<file path="src/rtl/cam_pkg.sv">
// Shared types for the camera frame writer: FSM states, FIFO entry layout and
// the drop-counter saturation value.
package cam_pkg;

  typedef enum logic [1:0] {
    WAIT_FRAME,
    CAPTURE,
    DRAIN
  } state_t;

  // Address field is sized for the widest frame buffer; the top narrows it.
  localparam int ENTRY_ADDR_W = 32;

  typedef struct packed {
    logic [ENTRY_ADDR_W-1:0] addr;
    logic [15:0]             data;
  } fifo_entry_t;

  localparam logic [15:0] DROP_COUNT_MAX = 16'hFFFF;

endpackage

</file>
<file path="src/rtl/sync_fifo.sv">
// Single-clock FIFO with a registered head; when full, a push is still taken
// if a pop happens in the same cycle.
module sync_fifo #(
  parameter int WIDTH = 16,
  parameter int DEPTH = 8
) (
  input  logic             clk_i,
  input  logic             rst_i,
  input  logic             push_i,
  input  logic [WIDTH-1:0] push_data_i,
  input  logic             pop_i,
  output logic [WIDTH-1:0] head_o,
  output logic             full_o,
  output logic             empty_o
);

  localparam int PW = (DEPTH > 1) ? $clog2(DEPTH) : 1;
  localparam int CW = PW + 1;

  logic [WIDTH-1:0] mem_q [DEPTH];
  logic [PW-1:0]    wr_ptr_q, wr_ptr_d, rd_ptr_q, rd_ptr_d;
  logic [CW-1:0]    count_q, count_d;
  logic [WIDTH-1:0] head_q, head_d;
  logic             push_ok, pop_ok;

  assign empty_o = (count_q == '0);
  assign full_o  = (count_q == CW'(DEPTH));
  assign head_o  = head_q;
  assign pop_ok  = pop_i && !empty_o;
  assign push_ok = push_i && (!full_o || pop_ok);

  always_comb begin
    wr_ptr_d = wr_ptr_q;
    rd_ptr_d = rd_ptr_q;
    head_d   = head_q;
    if (push_ok) wr_ptr_d = wr_ptr_q + PW'(1);
    if (pop_ok)  rd_ptr_d = rd_ptr_q + PW'(1);
    count_d = count_q + CW'(push_ok) - CW'(pop_ok);
    // The head is either the entry being pushed into an emptying FIFO or the
    // already-stored entry at the next read pointer.
    if (count_q == CW'(pop_ok)) begin
      if (push_ok) head_d = push_data_i;
    end else begin
      head_d = mem_q[rd_ptr_d];
    end
  end

  always_ff @(posedge clk_i or posedge rst_i) begin
    if (rst_i) begin
      wr_ptr_q <= '0;
      rd_ptr_q <= '0;
      count_q  <= '0;
      head_q   <= '0;
    end else begin
      wr_ptr_q <= wr_ptr_d;
      rd_ptr_q <= rd_ptr_d;
      count_q  <= count_d;
      head_q   <= head_d;
    end
  end

  always_ff @(posedge clk_i) begin
    if (push_ok) mem_q[wr_ptr_q] <= push_data_i;
  end

endmodule

</file>
<file path="src/rtl/cam_frame_writer.sv">
// Windows the reconstructed pixel stream, buffers {addr, data} pairs and writes
// them to a frame buffer. Define DOWNSAMPLE_2X_EN to keep only even/even pixels.
module cam_frame_writer
  import cam_pkg::*;
#(
  parameter int HCOUNT_WIDTH = 11,
  parameter int VCOUNT_WIDTH = 10,
  parameter int H_ACTIVE     = 320,
  parameter int V_ACTIVE     = 240,
  parameter int ADDR_WIDTH   = 17,
  parameter int FIFO_DEPTH   = 8
) (
  input  logic                    clk_in,
  input  logic                    rst_in,
  input  logic                    pixel_valid_in,
  input  logic [HCOUNT_WIDTH-1:0] pixel_hcount_in,
  input  logic [VCOUNT_WIDTH-1:0] pixel_vcount_in,
  input  logic [15:0]             pixel_data_in,
  input  logic                    mem_ready_in,
  output logic                    mem_we_out,
  output logic [ADDR_WIDTH-1:0]   mem_addr_out,
  output logic [15:0]             mem_data_out,
  output logic                    frame_done_out,
  output logic                    overflow_out,
  output logic [15:0]             drop_count_out
);

  localparam int PROD_W = VCOUNT_WIDTH + $clog2(H_ACTIVE) + 1;

  state_t                  state_q, state_d;
  logic [HCOUNT_WIDTH-1:0] h_eff;
  logic [VCOUNT_WIDTH-1:0] v_eff;
  logic                    keep_px, in_win, is_last, frame_start, capture;
  logic [PROD_W-1:0]       prod;
  logic                    s1_valid_q;
  fifo_entry_t             s1_q, head_e;
  logic                    fifo_full, fifo_empty, pop, drop;
  logic                    overflow_q;
  logic [15:0]             drop_cnt_q;
  logic                    unused_addr_hi;

`ifdef DOWNSAMPLE_2X_EN
  assign h_eff   = pixel_hcount_in >> 1;
  assign v_eff   = pixel_vcount_in >> 1;
  assign keep_px = !pixel_hcount_in[0] && !pixel_vcount_in[0];
`else
  assign h_eff   = pixel_hcount_in;
  assign v_eff   = pixel_vcount_in;
  assign keep_px = 1'b1;
`endif

  assign in_win      = keep_px && (h_eff < HCOUNT_WIDTH'(H_ACTIVE)) && (v_eff < VCOUNT_WIDTH'(V_ACTIVE));
  assign is_last     = (h_eff == HCOUNT_WIDTH'(H_ACTIVE - 1)) && (v_eff == VCOUNT_WIDTH'(V_ACTIVE - 1));
  assign frame_start = pixel_valid_in && (pixel_hcount_in == '0) && (pixel_vcount_in == '0);
  assign prod        = PROD_W'(v_eff) * PROD_W'(H_ACTIVE) + PROD_W'(h_eff);

  always_comb begin
    state_d        = state_q;
    capture        = 1'b0;
    frame_done_out = 1'b0;
    case (state_q)
      WAIT_FRAME: begin
        if (frame_start) begin
          capture = 1'b1;
          state_d = is_last ? DRAIN : CAPTURE;
        end
      end
      CAPTURE: begin
        if (pixel_valid_in && in_win) begin
          capture = 1'b1;
          if (is_last) state_d = DRAIN;
        end
      end
      DRAIN: begin
        if (fifo_empty && !s1_valid_q) begin
          frame_done_out = 1'b1;
          state_d        = WAIT_FRAME;
        end
      end
      default: state_d = WAIT_FRAME;
    endcase
  end

  assign pop  = mem_we_out && mem_ready_in;
  assign drop = s1_valid_q && fifo_full && !pop;

  always_ff @(posedge clk_in or posedge rst_in) begin
    if (rst_in) begin
      state_q    <= WAIT_FRAME;
      s1_valid_q <= 1'b0;
      s1_q       <= '0;
      overflow_q <= 1'b0;
      drop_cnt_q <= '0;
    end else begin
      state_q    <= state_d;
      s1_valid_q <= capture;
      if (capture) begin
        s1_q.addr <= ENTRY_ADDR_W'(ADDR_WIDTH'(prod));
        s1_q.data <= pixel_data_in;
      end
      if (drop) begin
        overflow_q <= 1'b1;
        if (drop_cnt_q != DROP_COUNT_MAX) drop_cnt_q <= drop_cnt_q + 16'd1;
      end
    end
  end

  sync_fifo #(
    .WIDTH($bits(fifo_entry_t)),
    .DEPTH(FIFO_DEPTH)
  ) u_fifo (
    .clk_i      (clk_in),
    .rst_i      (rst_in),
    .push_i     (s1_valid_q),
    .push_data_i(s1_q),
    .pop_i      (pop),
    .head_o     (head_e),
    .full_o     (fifo_full),
    .empty_o    (fifo_empty)
  );

  assign mem_we_out     = !fifo_empty;
  assign mem_addr_out   = ADDR_WIDTH'(head_e.addr);
  assign mem_data_out   = head_e.data;
  assign overflow_out   = overflow_q;
  assign drop_count_out = drop_cnt_q;
  assign unused_addr_hi = |(head_e.addr >> ADDR_WIDTH);

endmodule

</file>
<file path="config.mk">
export PLATFORM = ihp-sg13g2
export DESIGN_NAME = cam_frame_writer
export DESIGN_NICKNAME = d
export VERILOG_FILES = /design/src/rtl/cam_pkg.sv /design/src/rtl/sync_fifo.sv /design/src/rtl/cam_frame_writer.sv
export SDC_FILE = /design/constraint.sdc
export NUM_CORES = 1
export LEC_CHECK = 0
export BUFFER_PORTS_ARGS = -buffer_cell sg13g2_buf_4
export CORE_MARGIN = 24
export CORE_UTILIZATION = 40
export CTS_BUF_LIST = sg13g2_buf_8
export CTS_CLUSTER_SIZE = 8
export DETAILED_ROUTE_END_ITERATION = 6
export PLACE_DENSITY = 0.65
export SYNTH_ARGS = -nofsm -noshare
export SYNTH_HDL_FRONTEND = slang
export SYNTH_SLANG_ARGS = --single-unit
export TNS_END_PERCENT = 20
</file>
<file path="constraint.sdc">
create_clock -name clk_in -period 2.1 [get_ports clk_in]
set_input_delay 0.42 -clock clk_in [delete_from_list [all_inputs] [get_ports clk_in]]
set_output_delay 0.42 -clock clk_in [all_outputs]
set_load 0.03 [all_outputs]
</file>
Yosys cells after proc, flatten, opt, wreduce, memory -nomap -nowiden --
Memory sizes are Yosys's and may differ from the RTL's. Cells that the tools add are included. W data, S select, Z words.
Cells by class: add/sub/neg operators 6, multipliers 1, div/mod/pow operators 0, magnitude comparators 2, eq/ne operators 12, shift-type cells 0, multiplexer cells 16, bitwise gates (word level) 0, reduce and logical (&&, ||, !) cells 22
Operators with widths (count):
- $mux W33 | 2
- $add A17 B11 Y17 | 1
- $add A16 B1 Y16 const B | 1
- $ne A16 B16 Y1 const B | 1
- $eq A11 B9 Y1 const B | 1
- $logic_and A1 B1 Y1 | 11
- $logic_not A11 Y1 | 1
- $lt A11 B9 Y1 const B | 1
- $mul A10 B3 Y11 const B | 1
- $eq A10 B8 Y1 const B | 1
- $logic_not A10 Y1 | 1
- $lt A10 B8 Y1 const B | 1
- $mux W2 | 5
- $ne A2 B2 Y1 const B | 4
- $add A3 B1 Y3 const B | 2
- $mux W1 | 6
- $pmux W2 S3 | 1
- $add A4 B1 Y4 | 1
- $eq A4 B1 Y1 | 1
- $eq A4 B4 Y1 const B | 1
- $logic_not A1 Y1 | 4
- $logic_not A4 Y1 | 1
- $reduce_and A4 Y1 | 1
- $sub A4 B1 Y4 | 1
- other kinds (8) | 8
Storage, ports and cells: bits in registers 96, latch bits 0, bits in writable memories 264, memory bits (read-only) 0, output and inout bits 52, logic and storage cells 70, memories 1
Memories:
- u_fifo.mem_q | depth 8, bits a word 33, read ports 1, clocked after memory_dff 0, write ports 1, RTL line sync_fifo.sv:20 | logic [WIDTH-1:0] mem_q [DEPTH];

Longest topological paths before layout --
Gate-level depths: netlist of run 1.
depth after elaboration 8, depth in mapped cells 13, mapped depth without buffers 8

Modules after synthesis --
From an unflattened synthesis of run 1, not the netlist that was laid out.
Second synthesis, totals: cell total of the unflattened synthesis 2376, area, all modules 49478.6 µm²
By module, submodules not included:
- sync_fifo | instances 1, cells an instance 2045, area each 43893.9 µm², sequential area each 21653.0 µm²
- cam_frame_writer | instances 1, cells an instance 331, area each 5584.7 µm², sequential area each 2596.4 µm²

Worst setup path before layout of run 1 --
OpenSTA, ideal clock, no wires.
kind input to register, start input pixel_vcount_in[3], end register s1_q[31] (netlist bit), library setup time 0.128 ns, data arrival time 1.530 ns, data required time 1.972 ns, slack 0.442 ns, stages 11, cells stage by stage buf_8 -> buf_16 -> nand2_1 -> a21oi_2 -> a221oi_1 -> nand2_2 -> a221oi_1 -> buf_2 -> nand4_1 -> xor2_1 -> o21ai_1
Between the ends: cells in the longest elaborated chain, start to end 5
Ends and longest elaborated chain:
- start: declaration | RTL line cam_frame_writer.sv:17 | input logic [VCOUNT_WIDTH-1:0] pixel_vcount_in,
- branches (longest 5 deep; another with $add A17 B11 Y17)
- end: declaration | RTL line cam_frame_writer.sv:36 | fifo_entry_t s1_q, head_e;
Parallel ways; which one is timed is not known. A chain may end at the register's enable or synchronous reset.

Final worst setup path of run 1 --
start register u_fifo.count_q[2], end register u_fifo.head_q[11], in the netlist u_fifo.head_o[11]
Between the ends: cells in the longest elaborated chain, start to end 7
Ends and longest elaborated chain:
- start: declaration | RTL line sync_fifo.sv:22 | logic [CW-1:0] count_q, count_d;
- start signal: assignment | RTL line sync_fifo.sv:57 | count_q <= count_d;
- $logic_not A4 Y1 | RTL line sync_fifo.sv:26 | assign empty_o = (count_q == '0);
- $logic_not A1 Y1 | RTL line sync_fifo.sv:29, cam_frame_writer.sv:122
- $logic_and A1 B1 Y1 | RTL line cam_frame_writer.sv:84 | assign pop = mem_we_out && mem_ready_in;
- $logic_and A1 B1 Y1 | RTL line sync_fifo.sv:29 | assign pop_ok = pop_i && !empty_o;
- $mux W3 or $logic_or A1 B1 Y1 (tied branches) | RTL line sync_fifo.sv:37, sync_fifo.sv:30
- $mem_v2 Z8 W33 or $logic_and A1 B1 Y1 (tied branches)
- $mux W33 or $ne A2 B1 Y1 (tied branches)
- end signal: assignment | RTL line sync_fifo.sv:53 | head_q <= '0;
- end signal: assignment | RTL line sync_fifo.sv:58 | head_q <= head_d;
- end: declaration | RTL line sync_fifo.sv:23 | logic [WIDTH-1:0] head_q, head_d;
Parallel ways exist; a longest one is shown, timed or not.

==> impl_metrics.yaml, run 1 <==
outcome:
  status: "finished, final reports clean"
sta:
  worstMarginPinSlew_ns: 0.4201
  setup_violations: 0
  final_hold_viol_count: 0
  slew_viol_final: 0
  fin_setup_tns_ns: 0
  fin_worst_skew_ns: 0.01167
  fin_crit_sh_pct: 88.31
  fmax_ghz: 0.5392
  slew_headroom_pct: 83.24
  whs_ns: 0.2603
  min_period_ns: 1.854
  fanout_violations: 0
  rsz0062_at_grt: "false"
worst_hold_path:
  hold_path_class: "reg2reg"
place:
  port_buffers: 92
  place_area_um2: 37850
  dp_cells: 2160
  hpwl_mm: 51.09
  routabilityCongestion: 0.4984
grt:
  grt.total_usage_pct: 7.466
  grt_pass1_wl_mm: 103.5
  overflow: 0
  grt_pass1_vias: 14560
  antenna_found_initial: 0
  grt_max_degree: 9
power_and_ir_drop:
  powerDensity_nw_per_um2: 492.2
  peakVddDrop_mv: 4.623
  p_leak_nw: 3105
setup_path:
  max_stage_delay_ns: 0.25
  r2r_slack_ns: 0.25
  worstReg2RegEnd: "u_fifo.head_o[11]"
  cp.depth: 9
  required_ns: 2.27
  critPathSlowestCell: "buf_1"
  reg2regPathDepth: 9
  cp_num_buf_inv: 2
  crit_fanout: 7
  path_delay_family: "buffers and inverters"
  critPathCaptureType: "register"
  cp.arrival_ns: 2.03
  crit_chain: "nor3_2, nand2b_1, nand4_1, xor2_1, buf_1, buf_1, mux2_1, a221oi_1, a221oi_1"
  r2r_start: "u_fifo.count_q[2]"
  crit_path_start: "u_fifo.count_q[2]"
  start_kind: "register"
  cp-endpoint: "u_fifo.head_o[11]"
  critPathKind: "reg2reg"
route:
  drc: 0
  first_pass_iters: 5
  vias: 13810
  routed_wl_mm: 67.12
  vias_per_cell: 6.228
  drt_iter0_drc: 667
  ant_nets: 0
  wl_per_cell_um: 30.28
layout:
  finalNetCount: 2257
  final_cell_mix: "389 x mux2_1, 360 x dfrbpq_1, 264 x tiehi"
  fin_area_um2: 39200
  antennaDiodeCount: 0
  synthToLayoutAreaGrowth_pct: 13.44
  instances_no_fill: 2217
  final_common_cell: "mux2_1"
  drive_gt1_share_pct: 9.653
synth:
  syn_inst: 1741
  syn_area_per_cell_um2: 19.85
  synth-seq-area-share_pct: 51.04
  ys_ff_latch: 360
  synth_cell_types: 39
  synthesis.area_um2: 34550
  synth-warning-count: 1
clocking:
  hold_buffers: 0
  cts_buffers: 54
  clkSlewWorstSetupHoldPaths_ns: 0.03
  cts_resized: 0
  numClockSinks: 360
  clk_path_buf_depth: 3
  insertion_delay_ns: 0.31
  cts_max_level: 3
  cts_setup_buffers: 0
  root_buffer: "buf_8"
  cts_tree: "done"
die:
  rows: 77
  io_pins: 93
  core_area_um2: 85500
  start_util_pct: 40.41
  die_width_um: 341.9
  taps: 0
  fp.dieH_um: 341.9
  die_area_um2: 116900
flow_run:
  cap_viol_max_count: 0
==> stage by stage <==
stage | setup WS [ns] | utilization, % | power (W)
2_1_floorplan | 0.4424 | - | 0.01398
3_3_place_gp | 0.1444 | 44.27 | 0.01559
3_5_place_dp | 0.1319 | 44.27 | 0.01567
4_1_cts | 0.1932 | 45.84 | 0.01936
5_1_grt | 0.05391 | 45.85 | 0.02015
6_report | 0.2455 | 45.85 | 0.01929
==> cell type report <==
type                    instances  area, µm²
inverters                      20      112.5
fillers                      4953      46300
repair buffers                358       3466
tie cells                     264       1916
clock buffers                  57       1344
flip-flops and latches        360      17640
multi-input cells            1158      14720
==> cells by family after synthesis <==
family	share of synthesized area, %
flops	51.04
compound gates	10.92
xor+xnor	1.933
mux	20.76
simple gates	8.985
other cells	0.02101
buf+inv	6.338
==> metal layers <==
layer   vias up  wire length [µm]  track usage (%)
Metal5        -                 3                0
Metal1     7172                 -                -
Metal4        4              1390           0.2209
Metal3      253             31250            12.70
Metal2     6378             34480            17.39
==> power by group <==
part | internal (W) | switching [W] | total, W
logic | 0.00214 | 0.00300 | 0.00515
clock network | 0.00200 | 0.00173 | 0.00374
registers | 0.0101 | 0.000338 | 0.0104
total | 0.0142 | 0.00508 | 0.0193
==> worst reg2reg max path, delay by kind of cell, from the launching register on <==
kind	cells	stage delay (ns)
compound gates	2	0.24
xor+xnor	1	0.13
buf+inv	2	0.48
flops	1	0.24
mux	1	0.21
simple gates	3	0.41
==> registers in the layout, summed over array words and instances, names as in the netlist <==
name,flops
s1_valid_q,1
u_fifo.count_q,4
state_q,2
drop_count_out,16
s1_q,33
u_fifo.mem_q,264
overflow_out,1
u_fifo.rd_ptr_q,3
u_fifo.wr_ptr_q,3
u_fifo.head_o,33
==> synthesized netlist by cell type <==
master,number,share of area (%)
a21o_1,9,0.33
a21oi_1,142,3.7
a21oi_2,2,0.084
a221oi_1,67,2.8
a22oi_1,66,2.1
and2_1,8,0.21
and3_2,3,0.11
and4_1,2,0.084
buf_1,113,2.4
buf_16,3,0.39
buf_2,48,1.3
buf_4,23,0.97
buf_8,15,1.0
dfrbpq_1,360,51
inv_1,19,0.30
inv_2,1,0.021
mux2_1,389,20
mux4_1,3,0.33
nand2_1,71,1.5
nand2_2,3,0.095
nand2b_1,72,1.9
nand2b_2,1,0.042
nand3_1,21,0.55
nand3b_1,5,0.18
nand4_1,11,0.35
nor2_1,93,2.0
nor2_2,1,0.032
nor2b_1,43,1.1
nor2b_2,2,0.074
nor3_1,11,0.29
nor3_2,1,0.047
nor4_1,6,0.19
nor4_2,1,0.063
o21ai_1,72,1.9
or2_1,5,0.13
or3_1,2,0.074
tiehi,1,0.021
xnor2_1,36,1.5
xor2_1,10,0.42
==> worst min path at each step <==
stage                     cells after the start             start         end
after global placement                        1        state_q[1]  state_q[0]
final                                         1        state_q[1]  state_q[0]
after detailed placement                      1        state_q[1]  state_q[0]
after floorplan                               1        state_q[1]  state_q[0]
after global routing                          2  pixel_data_in[0]     s1_q[0]
after CTS                                     2  pixel_data_in[0]     s1_q[0]
Power figures use the tool's default switching activity.
==> inputs of run 2 (changes only) <==
Settings changed: MAX_ROUTING_LAYER set to Metal4, PLACE_DENSITY 0.65 to 0.63, SYNTH_HIERARCHICAL set to 1.
==> run 2 against run 1 <==
  * Combinational power is 3% lower
  * Sequential share of layout area shrank 1.4 points
  * Final cell count increased by 2.4%
  * Non-clock buffer count rose by 10
  * Routed wire length increased by 7.0%
  * Worst hold slack improved by 0.0071 ns
  * Via count grew 4.0%
  * Clock power down 1%
  * First-iteration DRC count is 9.6% higher
  * Critical path depth increased by 2
  * Maximum frequency shrank 2.4%
  * Sequential power barely moved
  * Critical endpoint is now u_fifo/head_o[30]
==> impl_metrics.yaml, run 2 <==
sta:
  fanout_violations: 0
  final_hold_viol_count: 0
  fin_setup_tns_ns: 0
  min_period_ns: 1.900
  fmax_ghz: 0.5263
  whs_ns: 0.2673
  setup_violations: 0
  worstMarginPinSlew_ns: 0.3387
  fin_crit_sh_pct: 90.47
  slew_viol_final: 0
  fin_worst_skew_ns: 0.01443
  rsz0062_at_grt: "false"
  slew_headroom_pct: 86.49
layout:
  largest_reg_flops: 264
  finalNetCount: 2310
  final_common_cell: "dfrbpq_1"
  final_util_pct: 44.77
  final_cell_mix: "360 x dfrbpq_1, 359 x mux2_1, 264 x tiehi"
  antennaDiodeCount: 0
  regMostFlops: "u_fifo/mem_q"
  drive_gt1_share_pct: 10.93
  fillerInstances: 5230
  synthToLayoutAreaGrowth_pct: 10.39
route:
  first_pass_iters: 4
  drc: 0
  routed_wl_mm: 71.83
  vias_per_cell: 6.329
  vias: 14370
  wl_per_cell_um: 31.64
  drt_iter0_drc: 731
  ant_nets: 0
grt:
  grt_pass1_vias: 15140
  use_metal4_pct: 0.1689
  grt.total_usage_pct: 10.42
  gr-usage-metal2_pct: 17.91
  gr-usage-metal3_pct: 12.63
  grt.busiest_layer: "Metal2"
  antenna_found_initial: 0
  grt_pass1_wl_mm: 109.1
  overflow: 0
  grt_max_degree: 9
place:
  routabilityCongestion: 0.6332
  port_buffers: 92
  hpwl_mm: 55.12
clocking:
  insertion_delay_ns: 0.32
  clkSlewWorstSetupHoldPaths_ns: 0.03
  hold_buffers: 0
  cts_buffers: 54
  cts_max_level: 3
  cts_tree: "done"
  clk_path_buf_depth: 3
  root_buffer: "buf_8"
  numClockSinks: 360
setup_path:
  path_delay_family: "buffers and inverters"
  start_kind: "register"
  critPathCaptureType: "register"
  cp.arrival_ns: 2.08
  critPathKind: "reg2reg"
  max_stage_delay_ns: 0.25
  cp_num_buf_inv: 5
  critPathSlowestCell: "a21oi_2"
  crit_fanout: 8
  required_ns: 2.28
  crit_chain: "or4_1, inv_1, nor2b_2, buf_2, buf_1, a21oi_2, buf_2, buf_8, a22oi_1, a21o_1, a22oi_1"
die:
  io_pins: 93
  die_area_um2: 122900
  rows: 79
  fp.dieH_um: 350.6
  start_util_pct: 40.55
  core_area_um2: 90300
  die_width_um: 350.6
  taps: 0
synth:
  synthesis.area_um2: 36620
  syn_area_per_cell_um2: 20.35
  syn_inst: 1800
  synth-warning-count: 4
power_and_ir_drop:
  switching_share_pct: 25.13
  p_seq_share_pct: 54.3
  p_leak_nw: 3339
  clkPwrFrac_pct: 19.5
  powerDensity_nw_per_um2: 469.1
  p_sw_w: 0.004765
  peakVddDrop_mv: 7.099
  power_frac_comb_pct: 26.2
  internal-power_w: 0.01419
worst_hold_path:
  hold_path_class: "reg2reg"
flow_run:
  cap_viol_max_count: 0
outcome:
  status: "finished, final reports clean"
[run 2: area by class of cell]
cell class	count	area (µm²)	share of cell area, %
Timing Repair Buffer	368	3634	8.989
Tie cell	264	1916	4.739
Clock buffer	57	1344	3.326
Multi-Input combinational cell	1196	15760	38.97
Sequential cell	360	17640	43.62
Inverter	25	141.5	0.3501
[run 2: routing by layer]
| layer | part of all wire (%) | routed length [µm] |
|---|---|---|
| Metal2 | 51 | 36800 |
| Metal3 | 46 | 33060 |
| Metal5 | 0 | 0 |
| Metal4 | 2.7 | 1970 |
[run 2: final timing paths]
kind	endpoint	cells past startpoint	slack, ns	from
min in group asynchronous	s1_q[7]	2	0.40	rst_in
setup reg to reg	u_fifo/head_o[30]	11	0.20	u_fifo/count_q[3]
hold reg to reg	state_q[0]	1	0.27	state_q[1]
setup / recovery	u_fifo/head_o[30]	11	0.20	u_fifo/count_q[3]
max in group asynchronous	drop_count_out[6]	4	1.17	rst_in
hold / removal	state_q[0]	1	0.27	state_q[1]
[run 2: what timing repair did]
action                                  CTS  global route
gates resized for setup                   0             2
endpoints found under the setup margin    0           103
setup buffers                             0             3
[run 2: power groups by stage]
stage / logic [W] / registers (W) / clock network (W)
after floorplan: 0.00370 / 0.0104 / 0
after global placement: 0.00487 / 0.0104 / 0
after detailed placement: 0.00493 / 0.0104 / 0
after CTS: 0.00494 / 0.0103 / 0.00375
after global routing: 0.00534 / 0.0104 / 0.00400
final: 0.00497 / 0.0103 / 0.00369
[run 2: per-stage QoR]
| stage | worst slack, ns | instance area [µm²] | instances | total power (W) |
|---|---|---|---|---|
| floorplan | 0.2633 | 38530 | 2063 | 0.01413 |
| global placement | 0.08912 | 39050 | 2210 | 0.01528 |
| detailed placement | 0.02674 | 39050 | 2210 | 0.01535 |
| CTS | 0.08604 | 40400 | 2267 | 0.01901 |
| global route | 0.03091 | 40430 | 2270 | 0.01970 |
| finish | 0.2001 | 40430 | 2270 | 0.01896 |
[run 2: worst register-to-register path, stage by stage (launching register included)]
cell and delay (ns):
dfrbpq_1 0.23, or4_1 0.24, inv_1 0.09, nor2b_2 0.09, buf_2 0.11, buf_1 0.13, a21oi_2 0.25, buf_2 0.24
buf_8 0.12, a22oi_1 0.08, a21o_1 0.13, a22oi_1 0.07
==> inputs of run 3 (changes only) <==
Settings changed: PLACE_DENSITY 0.63 to 0.61.
Clock period 2.1 ns to 2.43 ns, I/O delays scaled along.
==> run 3 against run 2 <==
  * Final cell count is 1.1% lower
  * Clock skew is 0.00087 ns lower
  * Total power is 14% lower
  * First-iteration DRC count is 7.3% higher
  * Register-to-register slack better by 0.18 ns
  * Sequential cell count stayed put
  * Routed wire length is 1.6% higher
  * Maximum frequency is 7.3% lower
  * Count of clock-buffer cells in the layout stayed put
  * Largest power group unchanged
==> impl_metrics.yaml, run 3 (synthesized netlist as in run 2, its figures left out) <==
layout:
  drive_gt1_share_pct: 10.33
  synthToLayoutAreaGrowth_pct: 9.443
  largest_reg_flops: 264
  fin_area_um2: 40080
  final_common_cell: "dfrbpq_1"
  antennaDiodeCount: 0
  regMostFlops: "u_fifo/mem_q"
  final_cell_mix: "360 x dfrbpq_1, 359 x mux2_1, 264 x tiehi"
  final_util_pct: 44.38
  instances_no_fill: 2245
  finalNetCount: 2285
route:
  routed_wl_mm: 72.99
  drc: 0
  drt_iter0_drc: 784
  vias_per_cell: 6.385
  wl_per_cell_um: 32.51
  first_pass_iters: 5
  vias: 14330
  ant_nets: 0
setup_path:
  worstReg2RegEnd: "u_fifo/head_o[7]"
  start_kind: "register"
  critPathKind: "reg2reg"
  max_stage_delay_ns: 0.26
  crit_fanout: 7
  cp.arrival_ns: 2.23
  r2r_start: "u_fifo/count_q[3]"
  critPathSlowestCell: "buf_1"
  critPathCaptureType: "register"
  required_ns: 2.61
  cp_common_cell: "buf_1"
  crit_chain: "or4_1, buf_1, buf_1, buf_1, buf_1, buf_1, a22oi_1, a22oi_1, a21o_1, a22oi_1"
  r2r_slack_ns: 0.38
  reg2regPathDepth: 10
sta:
  fin_crit_sh_pct: 84.38
  fin_setup_tns_ns: 0
  min_period_ns: 2.051
  worstMarginPinSlew_ns: 0.4282
  fmax_ghz: 0.4877
  final_hold_viol_count: 0
  rsz0062_at_grt: "false"
  slew_viol_final: 0
  setup_ws_ns: 0.3794
  fanout_violations: 0
  fin_worst_skew_ns: 0.01356
  setup_violations: 0
  slew_headroom_pct: 82.92
power_and_ir_drop:
  p_sw_w: 0.004169
  powerDensity_nw_per_um2: 408.3
  switching_share_pct: 25.47
  p_seq_share_pct: 54.3
  peakVddDrop_mv: 11.75
  power_frac_comb_pct: 26.1
  internal-power_w: 0.01219
  clkPwrFrac_pct: 19.6
  p_leak_nw: 3351
flow_run:
  cap_viol_max_count: 0
die:
  taps: 0
  rows: 79
  die_area_um2: 122900
  die_width_um: 350.6
  io_pins: 93
  core_area_um2: 90300
  start_util_pct: 40.55
  fp.dieH_um: 350.6
clocking:
  clkSlewWorstSetupHoldPaths_ns: 0.03
  hold_buffers: 0
  cts_setup_buffers: 0
  root_buffer: "buf_8"
  cts_tree: "done"
  clk_path_buf_depth: 3
  cts_resized: 0
  cts_max_level: 3
  insertion_delay_ns: 0.32
  numClockSinks: 360
  cts_buffers: 54
worst_hold_path:
  hold_path_class: "reg2reg"
  worstHoldEndpoint: "state_q[0]"
  hold_path.startpoint: "state_q[1]"
  whs_path_depth: 1
grt:
  grt_pass1_wl_mm: 111.0
  grt_pass1_vias: 15150
  antenna_found_initial: 0
  overflow: 0
  grt_max_degree: 9
  grt.total_usage_pct: 10.63
place:
  dp_slack_ns: 0.2380
  port_buffers: 92
  hpwl_mm: 55.27
  place_area_um2: 38740
  routabilityCongestion: 0.6399
  dp_cells: 2188
outcome:
  status: "finished, final reports clean"
run 3: worst max-delay path by stage:
stage | start | end | slack, ns | cells after the start
2_1_floorplan | pixel_vcount_in[3] | s1_q[32] | 0.57 | 10
3_3_place_gp | mem_ready_in | u_fifo/mem_q[4][13] | 0.29 | 7
3_5_place_dp | mem_ready_in | u_fifo/mem_q[4][15] | 0.24 | 7
4_1_cts | u_fifo/count_q[3] | u_fifo/head_o[7] | 0.34 | 10
5_1_grt | u_fifo/count_q[3] | u_fifo/head_o[7] | 0.19 | 10
6_report | u_fifo/count_q[3] | u_fifo/head_o[7] | 0.38 | 10
run 3: final cells by class:
cell class,count,area [µm²]
Clock buffer,57,1344
Fill cell,5247,50220
Inverter,25,141.5
Multi-Input combinational cell,1196,15750
Sequential cell,360,17640
Tie cell,264,1916
Timing Repair Buffer,343,3291
run 3: critical path, delay by kind of cell, from the launching register on:
| family | cells | cell delay [ns] |
|---|---|---|
| AO/OA/AOI/OAI | 4 | 0.43 |
| AND/OR/NAND/NOR | 1 | 0.14 |
| buffers and inverters | 5 | 1.11 |
| flip-flops | 1 | 0.23 |
run 3: power groups by stage:
stage	Combinational (W)	Clock, W	Sequential (W)
floorplan	0.00319	0	0.00902
global placement	0.00421	0	0.00898
detailed placement	0.00426	0	0.00899
CTS	0.00427	0.00325	0.00891
global route	0.00460	0.00346	0.00894
finish	0.00427	0.00321	0.00889
run 3: metal layers:
layer   vias up  global-route usage, %  routed length, µm
Metal1     7353                      -                  -
Metal2     6676                  18.20              37140
Metal3      305                  12.97              33680
Metal5        -                      -                  0
Metal4        0                 0.1241               2163
run 3: per-stage QoR:
step / power [W] / hold WS, ns
3_3_place_gp: 0.01319 / 0.2536
5_1_grt: 0.01700 / 0.2806
2_1_floorplan: 0.01221 / 0.2395
3_5_place_dp: 0.01324 / 0.2650
4_1_cts: 0.01643 / 0.2669
6_report: 0.01637 / 0.2633
